--- config.mk ---
export PLATFORM = asap7
export DESIGN_NAME = traceback_walker
export DESIGN_NICKNAME = d
export VERILOG_FILES = /design/src/rtl/tb_pkg.sv /design/src/rtl/tb_symbol_decode.sv /design/src/rtl/traceback_walker.sv
export SDC_FILE = /design/constraint.sdc
export NUM_CORES = 1
export LEC_CHECK = 0
export BUFFER_PORTS_ARGS = -buffer_cell BUFx3_ASAP7_75t_R
export CORE_MARGIN = 0.75
export CORE_UTILIZATION = 54
export CORNER = WC
export DETAILED_ROUTE_END_ITERATION = 6
export PLACE_DENSITY = 0.86
export RECOVER_POWER = 100
export SYNTH_ARGS = -nofsm -noshare
export SYNTH_HDL_FRONTEND = slang
export SYNTH_HIERARCHICAL = 1
export SYNTH_MINIMUM_KEEP_SIZE = 0
export SYNTH_SLANG_ARGS = --single-unit
--- constraint.sdc ---
# times in ps, capacitances in fF
create_clock -name clk -period 1170 [get_ports clk]
set_clock_uncertainty 10 [all_clocks]
set_input_delay 175.5 -clock clk [delete_from_list [all_inputs] [get_ports clk]]
set_output_delay 175.5 -clock clk [all_outputs]
set_load 1 [all_outputs]
--- src/rtl/tb_pkg.sv ---
// Shared definitions for the Needleman-Wunsch traceback walker:
// one-hot RAM symbols, 2-bit step codes and the walker FSM states.
package tb_pkg;
  localparam logic [2:0] SYM_DIAG = 3'b001;
  localparam logic [2:0] SYM_UP   = 3'b010;
  localparam logic [2:0] SYM_LEFT = 3'b100;

  localparam logic [1:0] DIR_DIAG = 2'b01;
  localparam logic [1:0] DIR_UP   = 2'b10;
  localparam logic [1:0] DIR_LEFT = 2'b11;

  typedef enum logic [2:0] {IDLE, ISSUE, WAIT, EDGE, EMIT, DONE} state_t;
endpackage

--- src/rtl/tb_symbol_decode.sv ---
// Priority decode of a one-hot direction symbol (DIAG > UP > LEFT) with
// correction of moves that would step off the matrix edge.
module tb_symbol_decode
  import tb_pkg::*;
(
  input  logic [2:0] i_symbol,
  input  logic       i_row_zero,
  input  logic       i_col_zero,
  output logic [1:0] o_dir,
  output logic       o_illegal
);
  always_comb begin
    // NOTE: every output gets a default before any branch so no latch is inferred.
    o_dir     = DIR_DIAG;
    o_illegal = 1'b0;
    if ((i_symbol & SYM_DIAG) != '0)      o_dir = DIR_DIAG;
    else if ((i_symbol & SYM_UP) != '0)   o_dir = DIR_UP;
    else if ((i_symbol & SYM_LEFT) != '0) o_dir = DIR_LEFT;
    else                                  o_illegal = 1'b1;

    // On row 0 only LEFT is possible, on column 0 only UP.
    if (o_dir != DIR_LEFT && i_row_zero)    o_dir = DIR_LEFT;
    else if (o_dir != DIR_UP && i_col_zero) o_dir = DIR_UP;
  end
endmodule

--- src/rtl/traceback_walker.sv ---
// Traceback engine: walks the direction matrix from (len_i, len_j) back to
// (0,0), reading interior symbols from RAM and emitting one step per handshake.
module traceback_walker
  import tb_pkg::*;
#(
  parameter  int N      = 128,
  parameter  int M      = 128,
  parameter  int RD_LAT = 2,
  localparam int BI     = $clog2(N + 1),
  localparam int BJ     = $clog2(M + 1),
  localparam int SW     = $clog2(N + M + 1)
) (
  input  logic          clk,
  input  logic          rst_n,
  input  logic          start,
  input  logic          abort,
  input  logic [BI-1:0] len_i,
  input  logic [BJ-1:0] len_j,
  output logic          rd_en,
  output logic [BI-1:0] rd_i,
  output logic [BJ-1:0] rd_j,
  input  logic [2:0]    symbol,
  output logic          step_valid,
  input  logic          step_ready,
  output logic [1:0]    step_dir,
  output logic [BI-1:0] step_i,
  output logic [BJ-1:0] step_j,
  output logic [SW-1:0] steps,
  output logic          busy,
  output logic          done,
  output logic          err
);
  localparam int WW = $clog2(RD_LAT + 1);

  state_t          r_state;
  logic [BI-1:0]   r_i, r_rd_i, r_step_i;
  logic [BJ-1:0]   r_j, r_rd_j, r_step_j;
  logic [WW-1:0]   r_wait;
  logic [SW-1:0]   r_steps;
  logic [1:0]      r_step_dir;
  logic            r_rd_en, r_step_valid, r_busy, r_done, r_err;

  logic [2:0]      w_dec_sym;
  logic [1:0]      w_dir;
  logic            w_illegal, w_dec_i, w_dec_j, w_advance;
  logic [BI-1:0]   w_nxt_i;
  logic [BJ-1:0]   w_nxt_j;
  state_t          w_route;

  // EDGE cells feed a DIAG through the decoder; its edge correction picks UP or LEFT.
  assign w_dec_sym = (r_state == EDGE) ? SYM_DIAG : symbol;

  tb_symbol_decode u_decode (
    .i_symbol   (w_dec_sym),
    .i_row_zero (r_i == '0),
    .i_col_zero (r_j == '0),
    .o_dir      (w_dir),
    .o_illegal  (w_illegal)
  );

  assign w_advance = (r_state == IDLE && start) || (r_state == EMIT && step_ready);

  // Next coordinates: clamped launch cell in IDLE, post-step cell in EMIT.
  always_comb begin
    w_dec_i = (r_step_dir == DIR_DIAG) || (r_step_dir == DIR_UP);
    w_dec_j = (r_step_dir == DIR_DIAG) || (r_step_dir == DIR_LEFT);
    if (r_state == IDLE) begin
      w_nxt_i = (len_i > BI'(N)) ? BI'(N) : len_i;
      w_nxt_j = (len_j > BJ'(M)) ? BJ'(M) : len_j;
    end else begin
      w_nxt_i = r_i - BI'(w_dec_i);
      w_nxt_j = r_j - BJ'(w_dec_j);
    end
    if (w_nxt_i == '0 && w_nxt_j == '0)      w_route = DONE;
    else if (w_nxt_i == '0 || w_nxt_j == '0) w_route = EDGE;
    else                                     w_route = ISSUE;
  end

  // NOTE: sequential state uses non-blocking assignments only; later ones in the block win.
  always_ff @(posedge clk or negedge rst_n) begin
    if (!rst_n) begin
      r_state      <= IDLE;
      r_i          <= '0;
      r_j          <= '0;
      r_wait       <= '0;
      r_steps      <= '0;
      r_rd_en      <= 1'b0;
      r_rd_i       <= '0;
      r_rd_j       <= '0;
      r_step_valid <= 1'b0;
      r_step_dir   <= '0;
      r_step_i     <= '0;
      r_step_j     <= '0;
      r_busy       <= 1'b0;
      r_done       <= 1'b0;
      r_err        <= 1'b0;
    end else begin
      r_rd_en <= 1'b0;
      r_rd_i  <= '0;
      r_rd_j  <= '0;
      r_done  <= 1'b0;
      if (abort) begin
        r_state      <= IDLE;
        r_i          <= '0;
        r_j          <= '0;
        r_wait       <= '0;
        r_steps      <= '0;
        r_step_valid <= 1'b0;
        r_step_dir   <= '0;
        r_step_i     <= '0;
        r_step_j     <= '0;
        r_busy       <= 1'b0;
      end else if (w_advance) begin
        r_i     <= w_nxt_i;
        r_j     <= w_nxt_j;
        r_state <= w_route;
        r_busy  <= (w_route != DONE);
        r_done  <= (w_route == DONE);
        r_rd_en <= (w_route == ISSUE);
        r_rd_i  <= (w_route == ISSUE) ? w_nxt_i - BI'(1) : '0;
        r_rd_j  <= (w_route == ISSUE) ? w_nxt_j - BJ'(1) : '0;
        if (r_state == IDLE) begin
          r_steps <= '0;
          r_err   <= 1'b0;
        end else begin
          r_steps      <= r_steps + SW'(1);
          r_step_valid <= 1'b0;
          r_step_dir   <= '0;
          r_step_i     <= '0;
          r_step_j     <= '0;
        end
      end else begin
        unique case (r_state)
          ISSUE: begin
            r_state <= WAIT;
            r_wait  <= WW'(RD_LAT - 1);
          end
          WAIT, EDGE: begin
            if (r_state == WAIT && r_wait != '0) begin
              r_wait <= r_wait - WW'(1);
            end else if (w_illegal) begin
              r_err   <= 1'b1;
              r_busy  <= 1'b0;
              r_state <= IDLE;
            end else begin
              r_step_valid <= 1'b1;
              r_step_dir   <= w_dir;
              r_step_i     <= r_i;
              r_step_j     <= r_j;
              r_state      <= EMIT;
            end
          end
          DONE:    r_state <= IDLE;
          default: ;
        endcase
      end
    end
  end

  assign rd_en      = r_rd_en;
  assign rd_i       = r_rd_i;
  assign rd_j       = r_rd_j;
  assign step_valid = r_step_valid;
  assign step_dir   = r_step_dir;
  assign step_i     = r_step_i;
  assign step_j     = r_step_j;
  assign steps      = r_steps;
  assign busy       = r_busy;
  assign done       = r_done;
  assign err        = r_err;
endmodule

==> reports/qor_table.md, run 1 <==
| Result | Reported |
| --- | --- |
| Worst-skew pair later-pin latency | 92 ps |
| Number of buffers inserted by port buffering | 71 |
| Mean Syn Cell Area | 0.139 um^2 |
| Buffers and inverters on the worst path | 0 |
| Horizontal die dimension | 12.2 um |
| Measured slew at the worst slew-check pin | 293 ps |
| Number of placed instances, taps included | 637 |
| Leading cell types by count after synthesis | DFFASRHQNx1_ASAP7_75t_R, INVx1_ASAP7_75t_R, AO21x1_ASAP7_75t_R, OR3x1_ASAP7_75t_R |
| Kind of end point of the critical path | flip-flop |
| Final Wtd Congestion | 0.569 |
| Total clock buffers created by CTS | 9 |
| Critical path data arrival time | 872 ps |
| WL final | 1.22 mm |
| Fraction of layout cells with a size suffix above 1 | 0.286 |
| Ports placed on the boundary | 72 |
| First-pass GRT wire length | 1.96 mm |
| Post-synth top area cell | DFFASRHQNx1_ASAP7_75t_R |
| Most instantiated library cell after synthesis | DFFASRHQNx1_ASAP7_75t_R |
| Count of distinct cell types in the synthesized netlist | 43 |
| H-tree Lvls | 3 |
| Diodes inserted | 0 |
| Setup WS pre-CTS | 453 ps |
| Vias in the first global route | 4227 |
| Total iterations of the first detailed-routing run | 3 |
| Max Freq | 1250 MHz |
| HPWL reported at the end of detailed placement | 919 um |
| Critical path startpoint category | flip-flop |
| Ratio of routed vias to standard cells | 6.96 |
| LEAKAGE | 753 nW |
| Post-route cell area | 71.7 um^2 |
| Standard-cell rows | 39 |
| Non-filler cells, final | 652 |
| Maxcap violations | 0 |
| Post-Route Hold Slack | 71.0 ps |
| Fraction of the cycle the final worst path needs | 0.682 |
| Family with the most delay on the worst path | simple AND/OR/NAND/NOR gates |
| Pin count of the biggest net entering global routing | 37 |
| Die ar. | 150 um^2 |
| CTS max path bufs | 2 |
| Yosys warnings | 33 |
| Clock slew at the register clock pins of the worst setup and hold paths | 35 ps |
| Die outline height | 12.2 um |
| Clock Tree Root | BUFx4_ASAP7_75t_R |
| CTS tree | built |
| Fraction of synthesized cell area taken by the top area cell type | 0.421 |
| Period minus WS final | 798 ps |
| Number of flip-flops and latches in the synthesized netlist | 69 |
| Setup repair bufs after CTS | 0 |
| RSZ-0062 raised after global routing | no |
| Ranking of synthesized cells by area | DFFASRHQNx1_ASAP7_75t_R, AO21x1_ASAP7_75t_R, INVx1_ASAP7_75t_R, OR3x1_ASAP7_75t_R, AND2x2_ASAP7_75t_R |
| Final-layout setup total negative slack | 0 ps |
| Critical Path Fanout Max | 24 |
| R2r worst-path depth | 7 |
| Max VDD drop | 0.00209 V |
| Status | finished, final reports clean |
| Cell-by-cell listing of the critical path | AND3x1 -> AOI211x1 -> OR3x1 -> OR5x1 -> OR3x1 -> AND3x1 -> AND2x2 |
| Type of the tightest min-delay check | flip-flop to flip-flop |
| Layout net count | 594 |
| GRT Residual Overflow | 0 |
| Finish-stage setup viols | 0 |
| Pwr per Cell Area | 4160 mW/mm^2 |
| Routed wire length per instance | 1.87 um |
| Final-report max-slew violation count | 0 |
| Clock tree sinks | 69 |
| CTS Hold Buffers Added | 0 |
| Sequential cell area fraction in the yosys report | 0.421 |
| Worst path depth | 7 |
| Resize count post-CTS | 0 |
| Initial standard-cell utilization of the core | 0.552 |
| DRC errors left | 0 |
| Peak per-stage delay on the critical path | 179 ps |
| Min setup slack post-route | 372 ps |
| All-Layer GR Usage | 0.102 |
| Kind of critical path | flip-flop to flip-flop |
| WP data required | 1244 ps |
| Via Count | 4539 |
| Hold Path Cell Cnt | 1 |
| Initial DRC Count | 79 |
| Remaining antenna violation count after routing | 0 |
| Final-report hold violation count | 0 |
| Tightest slew margin relative to the limit | 0.0845 |
| Synthesized area | 62.2 um^2 |
| Proportion of synthesized flip-flops having asynchronous set or reset | 1.00 |
| Area growth from synthesis to layout | 15.3% |
| Dominant register cell in the synthesized netlist | DFFASRHQNx1_ASAP7_75t_R |
| Critical-path top delay cell | AND3x1_ASAP7_75t_R |
| Core Area | 113 um^2 |
| Cells after Synth | 448 |
| Post-placement cell area | 70.8 um^2 |
-- area by class of cell --
class / instances / area, um^2
tie: 69 / 3.02
sequential: 69 / 26.2
tap: 78 / 2.27
multi-input combinational: 279 / 29.8
fill: 608 / 40.9
clock buffer: 13 / 1.60
inverter: 70 / 3.11
timing repair buffer: 72 / 5.58
clock inverter: 2 / 0.160
-- report_power, final --
part / switching [mW] / internal, mW / total (mW)
Clock: 0.0192 / 0.0204 / 0.0397
Sequential: 0.0165 / 0.0583 / 0.0749
Combinational: 0.0920 / 0.0909 / 0.183
Total: 0.128 / 0.170 / 0.298
-- final timing paths --
kind,slack (ps),end,startpoint
max,372,rd_j[6],r_state[2]
max reg2reg,372,rd_j[6],r_state[2]
min,71,step_j[0],step_j[0]
min reg2reg,71,step_j[0],step_j[0]
min in group asynchronous,112,rd_en,rst_n
max in group asynchronous,822,steps[0],rst_n
-- registers in the layout, indices dropped and copies added (netlist names), 2 cells and up --
register and count:
steps 9, r_i 8, r_j 8, rd_i 8, rd_j 8, step_i 8
step_j 8, r_state 3, r_wait 2, step_dir 2
-- layer usage --
metal / track usage / vias to the layer above / routed length, um
M7: 0 / - / 0
M6: 0 / 0 / 0
M5: 0.0313 / 0 / 42
M4: 0.0310 / 54 / 162
M3: 0.215 / 375 / 637
M2: 0.219 / 2434 / 374
M1: - / 1676 / -
-- layout by cell type, fill, tap and decap left out, types with 2 or more instances in the layout --
cell type	n
AO21x1_ASAP7_75t_R	40
OR2x2_ASAP7_75t_R	7
AND2x2_ASAP7_75t_R	26
NOR2x1_ASAP7_75t_R	19
INVx3_ASAP7_75t_R	2
NOR3x1_ASAP7_75t_R	2
OAI21x1_ASAP7_75t_R	18
INVx1_ASAP7_75t_R	68
DFFASRHQNx1_ASAP7_75t_R	69
TIEHIx1_ASAP7_75t_R	69
BUFx4_ASAP7_75t_R	9
AO31x2_ASAP7_75t_R	4
OAI22x1_ASAP7_75t_R	6
BUFx3_ASAP7_75t_R	23
XOR2x2_ASAP7_75t_R	2
AO22x1_ASAP7_75t_R	3
NAND2x1_ASAP7_75t_R	11
OR3x1_ASAP7_75t_R	27
OA21x2_ASAP7_75t_R	15
AO32x1_ASAP7_75t_R	2
OR4x1_ASAP7_75t_R	6
OR5x1_ASAP7_75t_R	3
BUFx10_ASAP7_75t_R	3
AOI21x1_ASAP7_75t_R	12
AND3x1_ASAP7_75t_R	28
XNOR2x2_ASAP7_75t_R	13
NAND3x1_ASAP7_75t_R	4
AND4x1_ASAP7_75t_R	9
BUFx2_ASAP7_75t_R	50
AND5x1_ASAP7_75t_R	6
AOI211x1_ASAP7_75t_R	3
AND2x4_ASAP7_75t_R	4
-- per-stage QoR --
stage	total power [mW]	util
finish	0.298	0.637
global route	0.309	0.637
CTS	0.301	0.644
detailed placement	0.261	0.629
global placement	0.259	0.629
floorplan	0.245	-
-- worst register-to-register path: stages (launching register included) --
cell and delay [ps]:
DFFASRHQNx1_ASAP7_75t_R 150, AND3x1_ASAP7_75t_R 180, AOI211x1_ASAP7_75t_R 83, OR3x1_ASAP7_75t_R 66
OR5x1_ASAP7_75t_R 87, OR3x1_ASAP7_75t_R 68, AND3x1_ASAP7_75t_R 84, AND2x2_ASAP7_75t_R 62
-- cell families after synthesis --
family / Yosys count / share of synthesized area
simple gates: 153 / 0.236
compound gates: 109 / 0.200
buf+inv: 99 / 0.0975
flops: 69 / 0.421
xor+xnor: 17 / 0.0443
other cells: 1 / 0.000703
Power figures use the tool's default switching activity.
==> inputs of run 2 (changes only) <==
==> constraint.sdc (replaced) <==
# times in ps, capacitances in fF
create_clock -name clk -period 815 [get_ports clk]
set_clock_uncertainty 10 [all_clocks]
set_input_delay 122.25 -clock clk [delete_from_list [all_inputs] [get_ports clk]]
set_output_delay 122.25 -clock clk [all_outputs]
set_load 1 [all_outputs]
==> reports/qor_table.md, run 2 (synthesized netlist as in run 1, its figures left out) <==
| Result | Reported |
| --- | --- |
| Standard-cell rows | 39 |
| Worst-skew pair later-pin latency | 92 ps |
| Kind of end point of the critical path | flip-flop |
| Fraction of layout cells with a size suffix above 1 | 0.292 |
| HPWL reported at the end of detailed placement | 924 um |
| Pwr per Cell Area | 5950 mW/mm^2 |
| Type of the tightest min-delay check | input port to flip-flop |
| Clock Tree Root | BUFx4_ASAP7_75t_R |
| Core Area | 113 um^2 |
| Total iterations of the first detailed-routing run | 4 |
| Resize count post-CTS | 0 |
| CTS max path bufs | 2 |
| First-pass GRT wire length | 1.98 mm |
| Clock tree sinks | 69 |
| Ports placed on the boundary | 72 |
| Die ar. | 150 um^2 |
| R2r worst-path depth | 7 |
| Pin count of the biggest net entering global routing | 45 |
| Via Count | 4488 |
| Number of placed instances, taps included | 641 |
| Ratio of routed vias to standard cells | 6.84 |
| Initial DRC Count | 131 |
| Max Freq | 1400 MHz |
| Critical Path Fanout Max | 17 |
| CTS Hold Buffers Added | 0 |
| H-tree Lvls | 3 |
| Measured slew at the worst slew-check pin | 306 ps |
| RSZ-0062 raised after global routing | no |
| Setup repair bufs after CTS | 0 |
| Finish-stage setup viols | 0 |
| Die outline height | 12.2 um |
| Final-report max-slew violation count | 0 |
| GRT Residual Overflow | 0 |
| Max FFs per register | 9 |
| Critical path startpoint category | flip-flop |
| Max VDD drop | 0.00291 V |
| Clock slew at the register clock pins of the worst setup and hold paths | 33 ps |
| Fraction of the cycle the final worst path needs | 0.874 |
| Critical path data arrival time | 766 ps |
| Maxcap violations | 0 |
| LEAKAGE | 758 nW |
| All-Layer GR Usage | 0.102 |
| Initial standard-cell utilization of the core | 0.552 |
| Tightest slew margin relative to the limit | 0.0438 |
| Vias in the first global route | 4221 |
| Most frequent cells in the layout | DFFASRHQNx1_ASAP7_75t_R, TIEHIx1_ASAP7_75t_R, INVx1_ASAP7_75t_R, BUFx2_ASAP7_75t_R, AO21x1_ASAP7_75t_R |
| Period minus WS final | 712 ps |
| Non-filler cells, final | 656 |
| DRC errors left | 0 |
| Horizontal die dimension | 12.2 um |
| Remaining antenna violation count after routing | 0 |
| Final-report hold violation count | 0 |
| CTS tree | built |
| WL final | 1.20 mm |
| Area growth from synthesis to layout | 15.9% |
| Kind of critical path | flip-flop to flip-flop |
| Number of buffers inserted by port buffering | 71 |
| Total clock buffers created by CTS | 9 |
| Status | finished, final reports clean |
| Final Wtd Congestion | 0.572 |
| Final-layout setup total negative slack | 0 ps |
| Layout net count | 598 |
| Routed wire length per instance | 1.83 um |
| Hold Path Cell Cnt | 2 |
| Diodes inserted | 0 |
| WP data required | 869 ps |
[run 2: changes by cell type in the layout (fill, tap and decap cells not counted), sizes merged]
cell  change
BUF       +4
[run 2: worst paths after layout]
path	startpoint	to	slack [ps]
worst max register to register	r_state[1]	rd_i[2]	103
worst min register to register	step_j[0]	step_j[0]	71
max in group asynchronous	rst_n	r_j[7]	521
worst max-delay path	r_state[1]	rd_i[2]	103
min in group asynchronous	rst_n	rd_i[5]	74
worst min-delay path	abort	r_wait[0]	43
[run 2: layout make-up]
class                      instances  area [um^2]
fill                             607         40.5
timing repair buffer              76         5.88
multi-input combinational        279         29.9
clock buffer                      13         1.60
sequential                        69         26.2
tie                               69         3.02
inverter                          70         3.11
tap                               78         2.27
clock inverter                     2        0.160
[run 2: per-layer routing]
layer  GRT usage  routed length [um]
M2         0.227                 393
M6             0                   0
M4        0.0281                 146
M3         0.216                 627
M5        0.0271                  31
M7             0                   0
[run 2: metrics by stage]
| step | setup slack, ps | hold WS (ps) | power [mW] | instance area, um^2 | utilization |
|---|---|---|---|---|---|
| 2_1_floorplan | 235 | 69.0 | 0.352 | 65.2 | - |
| 3_3_place_gp | 154 | 72.1 | 0.373 | 71.1 | 0.631 |
| 4_1_cts | 134 | 41.2 | 0.433 | 72.8 | 0.647 |
| 5_1_grt | 79.3 | 39.3 | 0.446 | 72.1 | 0.640 |
| 3_5_place_dp | 138 | 72.7 | 0.377 | 71.1 | 0.631 |
| 6_report | 103 | 43.2 | 0.429 | 72.1 | 0.640 |
[run 2: worst max-delay path, cell delays in order (launching register included)]
cell and delay [ps]:
DFFASRHQNx1_ASAP7_75t_R 140, NAND3x1_ASAP7_75t_R 128, AND5x1_ASAP7_75t_R 93, AO221x1_ASAP7_75t_R 41
OR5x1_ASAP7_75t_R 48, OR3x1_ASAP7_75t_R 47, AND3x1_ASAP7_75t_R 112, OA21x2_ASAP7_75t_R 59
[run 2: power by group]
group          internal (mW)  total [mW]  switching (mW)
logic                  0.132       0.267           0.135
clock network         0.0293      0.0564          0.0270
registers             0.0837       0.105          0.0213
==> inputs of run 3 (changes only) <==
--- a/config.mk
+++ b/config.mk
@@ -11,7 +11,6 @@
 export CORNER = WC
 export DETAILED_ROUTE_END_ITERATION = 6
 export PLACE_DENSITY = 0.86
-export RECOVER_POWER = 100
 export SYNTH_ARGS = -nofsm -noshare
 export SYNTH_HDL_FRONTEND = slang
 export SYNTH_HIERARCHICAL = 1
==> reports/qor_table.md, run 3 (synthesized netlist as in run 1, its figures left out) <==
| Result | Reported |
| --- | --- |
| Pin count of the biggest net entering global routing | 45 |
| Total power draw | 0.434 mW |
| First-pass GRT wire length | 1.98 mm |
| RSZ-0062 raised after global routing | no |
| Via Count | 4471 |
| Ratio of routed vias to standard cells | 6.82 |
| Post-Route Hold Slack | 42.8 ps |
| Number of buffers inserted by port buffering | 71 |
| Setup repair bufs after CTS | 0 |
| Measured slew at the worst slew-check pin | 261 ps |
| Critical path startpoint category | flip-flop |
| Layout net count | 598 |
| Vias in the first global route | 4221 |
| End point of the critical path | r_state[2] |
| Routed wl M4 | 144 um |
| FF-to-FF setup slack | 130 ps |
| Kind of end point of the critical path | flip-flop |
| CTS tree | built |
| Kind of critical path | flip-flop to flip-flop |
| Maxcap violations | 0 |
| HPWL reported at the end of detailed placement | 924 um |
| Resize count post-CTS | 0 |
| Initial standard-cell utilization of the core | 0.552 |
| Status | finished, final reports clean |
| Finish-stage setup viols | 0 |
| All-Layer GR Usage | 0.102 |
| Total M3 wirelength after detailed routing | 630 um |
| Critical Path Fanout Max | 11 |
| Max Freq | 1460 MHz |
| DRC errors left | 0 |
| Clock tree sinks | 69 |
| WP data required | 865 ps |
| Remaining antenna violation count after routing | 0 |
| WL final | 1.20 mm |
| R2R Path End | r_state[2] |
| Die ar. | 150 um^2 |
| Total iterations of the first detailed-routing run | 3 |
| Period minus WS final | 685 ps |
| Fraction of the cycle the final worst path needs | 0.841 |
| Type of the tightest min-delay check | input port to flip-flop |
| Start point of the critical path | step_dir[0] |
| Diodes inserted | 0 |
| Fraction of layout cells with a size suffix above 1 | 0.296 |
| Commonest non-fill, non-tap cell in the layout | BUFx3_ASAP7_75t_R |
| Launch instance of the worst register-to-register path | step_dir[0] |
| Clock Tree Root | BUFx4_ASAP7_75t_R |
| Highest signal layer in the routed design | M5 |
| Die outline height | 12.2 um |
| Pwr per Cell Area | 5950 mW/mm^2 |
| Ports placed on the boundary | 72 |
| LEAKAGE | 808 nW |
| Area growth from synthesis to layout | 17.1% |
| Hold Path Cell Cnt | 2 |
| Most frequent cells in the layout | BUFx3_ASAP7_75t_R, DFFASRHQNx1_ASAP7_75t_R, TIEHIx1_ASAP7_75t_R, INVx1_ASAP7_75t_R, AO21x1_ASAP7_75t_R |
| Final Wtd Congestion | 0.572 |
| CTS max path bufs | 2 |
| Hold path startpoint | abort |
| GRT Residual Overflow | 0 |
| Max FFs per register | 9 |
| Horizontal die dimension | 12.2 um |
| Post-placement cell area | 71.1 um^2 |
| Routed wire length per instance | 1.83 um |
| Critical path data arrival time | 735 ps |
| Total clock buffers created by CTS | 9 |
| Final-layout setup total negative slack | 0 ps |
| Clock slew at the register clock pins of the worst setup and hold paths | 33 ps |
| Max VDD drop | 0.00295 V |
| CTS Hold Buffers Added | 0 |
| H-tree Lvls | 3 |
| Core Area | 113 um^2 |
| Standard-cell rows | 39 |
| Final-report max-slew violation count | 0 |
| Worst-skew pair later-pin latency | 91 ps |
| Initial DRC Count | 116 |
| Total routed wire length on the M2 layer | 394 um |
| R2r worst-path depth | 7 |
| Post-route cell area | 72.8 um^2 |
| Final-report hold violation count | 0 |
| Tightest slew margin relative to the limit | 0.185 |
==> run 3: stage by stage <==
step                      setup WS (ps)   util  cells
after floorplan                     235      -    516
after global placement              154  0.631    641
after detailed placement            138  0.631    641
after CTS                           134  0.647    656
after global routing                114  0.647    656
final                               130  0.647    656
==> run 3: area by class of cell <==
| type | count | area [um^2] |
|---|---|---|
| Fill cell | 585 | 39.8 |
| Multi-Input combinational cell | 279 | 29.9 |
| Sequential cell | 69 | 26.2 |
| Timing Repair Buffer | 76 | 6.58 |
| Inverter | 70 | 3.12 |
| Tie cell | 69 | 3.02 |
| Tap cell | 78 | 2.27 |
| Clock buffer | 13 | 1.60 |
| Clock inverter | 2 | 0.160 |
==> run 3: how the worst min path moves through the flow <==
stage                     slack [ps]   endpoint
final                             43  r_wait[0]
after global routing              39  r_wait[0]
after CTS                         41  r_wait[0]
after detailed placement          73  step_j[0]
after global placement            72  step_j[2]
after floorplan                   69  step_j[2]
==> run 3: worst max-delay path, cell delays in order, from the launching register on <==
cell and delay, ps:
DFFASRHQNx1_ASAP7_75t_R 157, XOR2x1_ASAP7_75t_R 105, AOI211x1_ASAP7_75t_R 63, OR3x1_ASAP7_75t_R 63
OR5x1_ASAP7_75t_R 87, OR3x1_ASAP7_75t_R 67, OR5x1_ASAP7_75t_R 77, NAND2x1_ASAP7_75t_R 20
==> run 3: metal layers <==
layer  track usage  up-vias
M1               -     1684
M2           0.227     2413
M3           0.216      327
M4          0.0281       47
M5          0.0271        0
M6               0        0
M7               0        -
==> run 3: where the power goes <==
| part | internal (mW) | leakage [nW] | switching (mW) |
|---|---|---|---|
| Clock | 0.0293 | 31.0 | 0.0270 |
| Combinational | 0.136 | 647 | 0.135 |
| Sequential | 0.0837 | 130 | 0.0214 |
| Total | 0.249 | 808 | 0.184 |
